**src/rtl/distortion_pkg.sv**
```systemverilog
// Shared constants and control-clamping helpers for the distortion processor.
package distortion_pkg;

    localparam logic [1:0] MODE_BYPASS = 2'd0;
    localparam logic [1:0] MODE_GAIN   = 2'd1;
    localparam logic [1:0] MODE_CLIP   = 2'd2;
    localparam logic [1:0] MODE_DRIVE  = 2'd3;

    localparam int SAMPLE_MAX = 32767;
    localparam int THRESH_MAX = 32767;

    // Gains below 1 would mute or invert the signal; there is no upper bound.
    function automatic logic signed [15:0] clamp_gain(input logic signed [15:0] g);
        return (g < 16'sd1) ? 16'sd1 : g;
    endfunction

    function automatic logic signed [31:0] clamp_thresh(input logic signed [31:0] t);
        logic signed [31:0] r;
        r = t;
        if (t < 0)
            r = 0;
        else if (t > THRESH_MAX)
            r = THRESH_MAX;
        return r;
    endfunction

endpackage

```
**src/rtl/distortion_clipper.sv**
```systemverilog
// Symmetric clamp of a 32-bit value to -limit..+limit; reports whether the value changed.
module distortion_clipper (
    input  logic [31:0] value,
    input  logic [31:0] limit,
    output logic [15:0] result,
    output logic        clipped
);
    logic signed [31:0] value_s;
    logic signed [31:0] limit_s;
    logic signed [31:0] neg_limit;

    assign value_s   = $signed(value);
    assign limit_s   = $signed(limit);
    assign neg_limit = -limit_s;

    // Equality with the limit passes through unchanged and is not a clip.
    always_comb begin
        result  = value_s[15:0];
        clipped = 1'b0;
        if (value_s > limit_s) begin
            result  = limit_s[15:0];
            clipped = 1'b1;
        end else if (value_s < neg_limit) begin
            result  = neg_limit[15:0];
            clipped = 1'b1;
        end
    end

endmodule

```
**src/rtl/distortion_processor.sv**
```systemverilog
// Two-stage distortion pipeline: stage 1 captures sample and controls, stage 2 clamps and
// registers the output; a hold counter keeps clip_led lit for HOLD_SAMPLES outputs.
module distortion_processor
    import distortion_pkg::*;
#(
    parameter int HOLD_SAMPLES = 4800
) (
    input  logic        CLK,
    input  logic        RST,
    input  logic [15:0] sample_in,
    input  logic        in_valid,
    input  logic [15:0] gainNum,
    input  logic [31:0] threshold,
    input  logic [1:0]  mode,
    output logic [15:0] sample_out,
    output logic        out_valid,
    output logic        clip_led
);
    localparam int CNT_W = $clog2(HOLD_SAMPLES + 1);

    logic               s1_valid;
    logic signed [15:0] s1_sample;
    logic signed [15:0] s1_gain;
    logic signed [31:0] s1_thr;
    logic [1:0]         s1_mode;

    logic signed [31:0] product;
    logic signed [31:0] clip_value;
    logic signed [31:0] clip_limit;
    logic [15:0]        clip_result;
    logic               clip_hit;
    logic [15:0]        stage_result;
    logic               stage_clipped;
    logic [CNT_W-1:0]   hold_count;

    // Controls are frozen with the sample so later changes cannot leak into it.
    always_ff @(posedge CLK or posedge RST) begin
        if (RST) begin
            s1_valid  <= 1'b0;
            s1_sample <= '0;
            s1_gain   <= 16'sd1;
            s1_thr    <= '0;
            s1_mode   <= MODE_BYPASS;
        end else begin
            s1_valid <= in_valid;
            if (in_valid) begin
                s1_sample <= $signed(sample_in);
                s1_gain   <= clamp_gain($signed(gainNum));
                s1_thr    <= clamp_thresh($signed(threshold));
                s1_mode   <= mode;
            end
        end
    end

    // A 16x16 signed product always fits in 32 bits.
    assign product = 32'(s1_sample) * 32'(s1_gain);

    always_comb begin
        clip_value = 32'(s1_sample);
        clip_limit = s1_thr;
        if (s1_mode == MODE_GAIN || s1_mode == MODE_DRIVE)
            clip_value = product;
        if (s1_mode == MODE_GAIN)
            clip_limit = SAMPLE_MAX;
    end

    distortion_clipper u_clipper (
        .value   (clip_value),
        .limit   (clip_limit),
        .result  (clip_result),
        .clipped (clip_hit)
    );

    // Bypass skips the clamp so even -32768 passes through untouched.
    always_comb begin
        stage_result  = clip_result;
        stage_clipped = clip_hit;
        if (s1_mode == MODE_BYPASS) begin
            stage_result  = s1_sample;
            stage_clipped = 1'b0;
        end
    end

    always_ff @(posedge CLK or posedge RST) begin
        if (RST) begin
            out_valid  <= 1'b0;
            sample_out <= '0;
            hold_count <= '0;
        end else begin
            out_valid <= s1_valid;
            if (s1_valid) begin
                sample_out <= stage_result;
                if (stage_clipped)
                    hold_count <= CNT_W'(HOLD_SAMPLES);
                else if (hold_count != '0)
                    hold_count <= hold_count - CNT_W'(1);
            end
        end
    end

    assign clip_led = (hold_count != '0);

endmodule

```
**config.mk**
```make
export PLATFORM = asap7
export DESIGN_NAME = distortion_processor
export DESIGN_NICKNAME = d
export VERILOG_FILES = /design/src/rtl/distortion_pkg.sv /design/src/rtl/distortion_clipper.sv /design/src/rtl/distortion_processor.sv
export SDC_FILE = /design/constraint.sdc
export NUM_CORES = 1
export LEC_CHECK = 0
export ABC_CLOCK_PERIOD_IN_PS = 1508
export BUFFER_PORTS_ARGS = -buffer_cell BUFx3_ASAP7_75t_R
export CAP_MARGIN = 20
export CELL_PAD_IN_SITES_DETAIL_PLACEMENT = 0
export CELL_PAD_IN_SITES_GLOBAL_PLACEMENT = 1
export CORE_MARGIN = 1
export CORE_UTILIZATION = 30
export CORNER = BC
export CTS_BUF_LIST = BUFx4_ASAP7_75t_R
export DETAILED_ROUTE_END_ITERATION = 7
export PLACE_DENSITY = 0.55
export SKIP_CTS_REPAIR_TIMING = 1
export SYNTH_ARGS = -nofsm -noshare
export SYNTH_HDL_FRONTEND = slang
export SYNTH_HIERARCHICAL = 1
export SYNTH_MINIMUM_KEEP_SIZE = 0
export SYNTH_SLANG_ARGS = --single-unit
```
**constraint.sdc**
```tcl
# times in ps, capacitances in fF
create_clock -name CLK -period 1508 [get_ports CLK]
set_input_delay 301.6 -clock CLK [delete_from_list [all_inputs] [get_ports CLK]]
set_output_delay 301.6 -clock CLK [all_outputs]
set_load 0.5 [all_outputs]
```
==> flow_summary.toml, run 1 <==
[sta]
finalSetupViolCount = 0
relSlewSlack_pct = 29.7
period_share_pct = 77.7
whs_ps = 38.9
final_hold_viol_count = 0
tightestPinTransition_ps = 225
rsz0062_at_grt = "no"
finClkSkew_ps = 3.88
fmax_ghz = 0.854
tns_ps = 0
post-route-min-period_ps = 1171
final_max_slew_viol_count = 0

[placement]
place_hpwl_mm = 4.75
gp_congestion = 0.577
numPortBuffers = 86

[critical_path]
r2r_cells = 31
critPathKind = "reg2reg"
crit_slowest_cell = "DFFASRHQNx1"
critPathArrivalTime_ps = 1211
cp-start-kind = "register"
cp.buffers_inverters = 3
worst_r2r_endpoint = "hold_count[5]"
path_common_cell = "XNOR2x2"
cp_max_fo = 29
r2r_start = "s1_gain[7]"
slowest_delay_ps = 114
crit_path_end_kind = "register"
crit_required_ps = 1547
rrSetupSlack_ps = 337
cp_top_family = "adder cells"

[routing]
drc = 0
vias = 18000
drt_iter0_drc = 471
routed_wl_mm = 5.84
wire_per_inst_um = 2.23
first_pass_iters = 4
viasPerCell = 6.85
antenna_left = 0

[yosys]
yosysSeqAreaShare_pct = 11.9
avgSynthCellArea_um2 = 0.113
yosysWarnings = 33
yosysTopAreaCell = "FAx1"
postSynthCellCount = 2227
synth.top_cell.area_share_pct = 18.8
synth_area_leaders = "FAx1 (19%), DFFASRHQNx1 (12%), NOR2x1 (8.8%)"
ys_ff_latch = 79
synth-main-ff-cell = "DFFASRHQNx1"
netlist_area_um2 = 252
synth.distinct_cells = 49
synthArstFlopShare_pct = 100

[global_routing]
grt_pass1_vias = 16600
grt_first_pass_wirelength_mm = 9.16
grt_remaining_overflow = 0
grt_max_degree = 54
globalRouteTotalUtil_pct = 7.35

[finish]
nets = 2651
drive_gt1_share_pct = 27.9
area_growth_pct = 5.70
final_common_cell = "INVx1"
final_cell_mix = "INVx1 (477), NOR2x1 (255), FAx1 (232)"
antennaDiodeCount = 0

[clock_tree]
cts_inserted_buffers = 9
clock_latency_ps = 53
cts.path.max_buffers = 2
cts-htree-levels = 3
cts-root-buf = "BUFx4"
cts_tree = "built"
cts.sinks = 79
path_clk_slew_ps = 23

[worst_hold_path]
min_path_type = "reg2reg"
whs_path_depth = 1
worstHoldStart = "sample_out[0]"
min_to = "sample_out[0]"

[die]
fp.coreArea_um2 = 836
ios = 87
start_util_pct = 30.2
die_x_um = 31.0
std_cell_rows = 107
die-area_um2 = 961
dieHeight_um = 31.0

[flow_run]
maxCapViolCount = 0

[outcome]
outcome = "completed"
==> stage by stage <==
stage | cell area (um^2) | util [%] | setup slack [ps] | instances
6_report | 267 | 31.9 | 337 | 2623
5_1_grt | 267 | 31.9 | 292 | 2623
4_1_cts | 267 | 31.9 | 342 | 2623
3_5_place_dp | 264 | 31.6 | 345 | 2607
3_3_place_gp | 264 | 31.6 | 357 | 2607
2_1_floorplan | 259 | - | 515 | 2383
==> routing by layer <==
metal	wire length, um	track usage [%]	up-vias
M7	0	0	-
M5	37	0.535	0
M4	339	1.36	45
M1	-	-	6584
M3	2780	14.2	748
M6	0	0	0
M2	2680	19.6	10600
==> area by class of cell <==
cell class,instances,area [um^2]
Clock inverter,7,1.60
Tap cell,268,7.81
Tie cell,158,6.91
Sequential cell,79,29.9
Clock buffer,9,0.919
Timing Repair Buffer,94,8.22
Inverter,481,21.1
Multi-Input combinational cell,1527,190
Fill cell,4266,570
==> worst register-to-register path: cells and delay by family (launching register included) <==
family	cells	stage delay, ps
adder cells (fa/ha/maj)	6	318
buffers and inverters	3	155
XOR/XNOR	5	158
AND/OR/NAND/NOR	9	204
AO/OA/AOI/OAI	8	210
flip-flops	1	114
==> Yosys cell counts, drive strengths merged (14+ instances only) <==
cell type and instances:
AND2 61, AND3 48, AO21 77, AO22 14, AO32 14, AOI21 32
BUF 138, DFFASRHQN 79, FA 232, INV 481, MAJ 55, NAND2 89
NOR2 256, OA21 87, OA211 63, OAI21 34, OR2 73, OR3 71
OR4 36, XNOR2 115, XOR2 68
==> registers in the layout (all words and copies together), names as in the netlist <==
| register | flops |
|---|---|
| hold_count | 13 |
| out_valid | 1 |
| s1_gain | 15 |
| s1_mode | 2 |
| s1_sample | 16 |
| s1_thr | 15 |
| s1_valid | 1 |
| sample_out | 16 |
==> cells by family after synthesis <==
family	share of synthesized area, %
DFF	11.9
AOI/OAI and AO/OA	17.4
adders and majority gates	21.6
and+or+nand+nor	24.6
xor gates and xnor gates	11.7
other	0.0347
buffers and inverters	12.7
==> worst max path at each step <==
| stage | startpoint | endpoint | slack [ps] | cells after the start |
|---|---|---|---|---|
| final | s1_gain[7] | hold_count[5] | 337 | 31 |
| after global routing | s1_gain[7] | hold_count[5] | 292 | 33 |
| after CTS | s1_gain[7] | hold_count[5] | 342 | 33 |
| after detailed placement | s1_gain[7] | hold_count[1] | 345 | 33 |
| after global placement | s1_gain[7] | hold_count[1] | 357 | 33 |
| after floorplan | s1_sample[2] | hold_count[1] | 515 | 42 |
Power of run 1 is not shown: default switching activity piles up to over one toggle a cycle in this logic, so the estimate is an artifact.
==> run 2, diff against run 1 <==
ABC_CLOCK_PERIOD_IN_PS = 1205   (was 1508)
clock period = 1205 ps   (was 1508 ps; I/O delays follow)
==> run 2 against run 1 <==
Compared with the run above:
- sequential share of layout area hardly changed
- global-route usage is 0.16 points higher
- cell count is 0.84% higher
- via count is 0.22% lower
- routed wire length is 1.3% higher
- count of clock-buffer cells in the layout stayed put
- maximum frequency is 8.3% higher
- clock skew hardly changed
- critical path type unchanged
- largest cell class unchanged
==> flow_summary.toml, run 2 (same netlist as run 1, synthesis figures left out) <==
[outcome]
outcome = "completed"

[die]
start_util_pct = 30.2
die_x_um = 31.0
std_cell_rows = 107
ios = 87
dieHeight_um = 31.0
fp.coreArea_um2 = 836
die-area_um2 = 961

[routing]
wire_per_inst_um = 2.24
antenna_left = 0
first_pass_iters = 4
vias = 17900
routed_wl_mm = 5.91
drc = 0
drt_iter0_drc = 472
viasPerCell = 6.78

[critical_path]
rrSetupSlack_ps = 123
path_common_cell = "FAx1"
r2r_start = "s1_gain[1]"
slowest_delay_ps = 110
cp_max_fo = 29
r2r_cells = 36
crit_end = "hold_count[5]"
crit_slowest_cell = "DFFASRHQNx1"
crit_path_end_kind = "register"
cp-start-kind = "register"
critPathKind = "reg2reg"
worst_r2r_endpoint = "hold_count[5]"
crit_required_ps = 1244
critPathArrivalTime_ps = 1121
startpoint = "s1_gain[1]"

[sta]
period_share_pct = 89.8
relSlewSlack_pct = 28.7
finClkSkew_ps = 3.90
tightestPinTransition_ps = 228
final_hold_viol_count = 0
finalSetupViolCount = 0
whs_ps = 38.7
post-route-min-period_ps = 1082
rsz0062_at_grt = "no"
final_max_slew_viol_count = 0
tns_ps = 0
fmax_ghz = 0.924

[finish]
final_common_cell = "INVx1"
final_cell_mix = "INVx1 (477), NOR2x1 (255), FAx1 (232)"
fill_cells = 4212
largestRegisters = "s1_sample (16), sample_out (16)"
antennaDiodeCount = 0
drive_gt1_share_pct = 28.6
area_growth_pct = 6.05
nets = 2674

[clock_tree]
cts_tree = "built"
cts.sinks = 79
path_clk_slew_ps = 20
cts_inserted_buffers = 9
clock_latency_ps = 52
cts-root-buf = "BUFx4"
cts.path.max_buffers = 2
cts-htree-levels = 3

[placement]
place_hpwl_mm = 4.92
gp_congestion = 0.565
numPortBuffers = 86

[global_routing]
grt_max_degree = 55
globalRouteTotalUtil_pct = 7.51
grt_pass1_vias = 16900
grt_remaining_overflow = 0
grt_first_pass_wirelength_mm = 9.29

[worst_hold_path]
worstHoldStart = "sample_out[1]"
min_path_type = "reg2reg"

[flow_run]
maxCapViolCount = 0
[run 2: cell count changes in the layout (fill, tap and decap cells not counted)]
cell	change
BUFx3	+23
CKINVDCx6p67	-2
INVx4	+1
INVx2	+2
CKINVDCx5p33	-2
[run 2: per-layer routing]
metal | track usage, % | wire length [um]
M5 | 0.780 | 52
M6 | 0 | 0
M2 | 19.4 | 2660
M7 | 0 | 0
M4 | 1.16 | 295
M3 | 15.1 | 2900
[run 2: through the flow]
step / setup slack (ps) / std cells / utilization, % / instance area (um^2)
after floorplan: 212 / 2383 / - / 259
after global placement: 148 / 2630 / 31.8 / 266
after detailed placement: 130 / 2630 / 31.8 / 266
after CTS: 125 / 2645 / 32.0 / 267
after global routing: 73.4 / 2645 / 32.0 / 267
final: 123 / 2645 / 32.0 / 267
[run 2: critical path, delay by kind of cell, from the launching register on]
kind	cells	cell delay (ps)
fa+ha+maj	7	292
compound gates	11	244
simple gates	9	200
buf+inv	6	120
flops	1	110
xor+xnor	3	76
[run 2: layout make-up]
type	instances	area [um^2]	area share [%]
Multi-Input combinational cell	1527	190	71.1
Clock buffer	9	0.919	0.343
Inverter	481	21.1	7.89
Sequential cell	79	29.9	11.2
Clock inverter	6	0.467	0.174
Timing Repair Buffer	117	10.2	3.83
Tap cell	268	7.81	2.92
Tie cell	158	6.91	2.58
[run 2: worst min-delay path by stage]
stage / endpoint / slack (ps) / depth (start not counted)
2_1_floorplan: sample_out[0] / 37 / 1
3_3_place_gp: sample_out[1] / 39 / 1
3_5_place_dp: sample_out[1] / 38 / 1
4_1_cts: sample_out[1] / 39 / 1
5_1_grt: sample_out[1] / 40 / 1
6_report: sample_out[1] / 39 / 1
Power of run 2 is left out for the same reason.
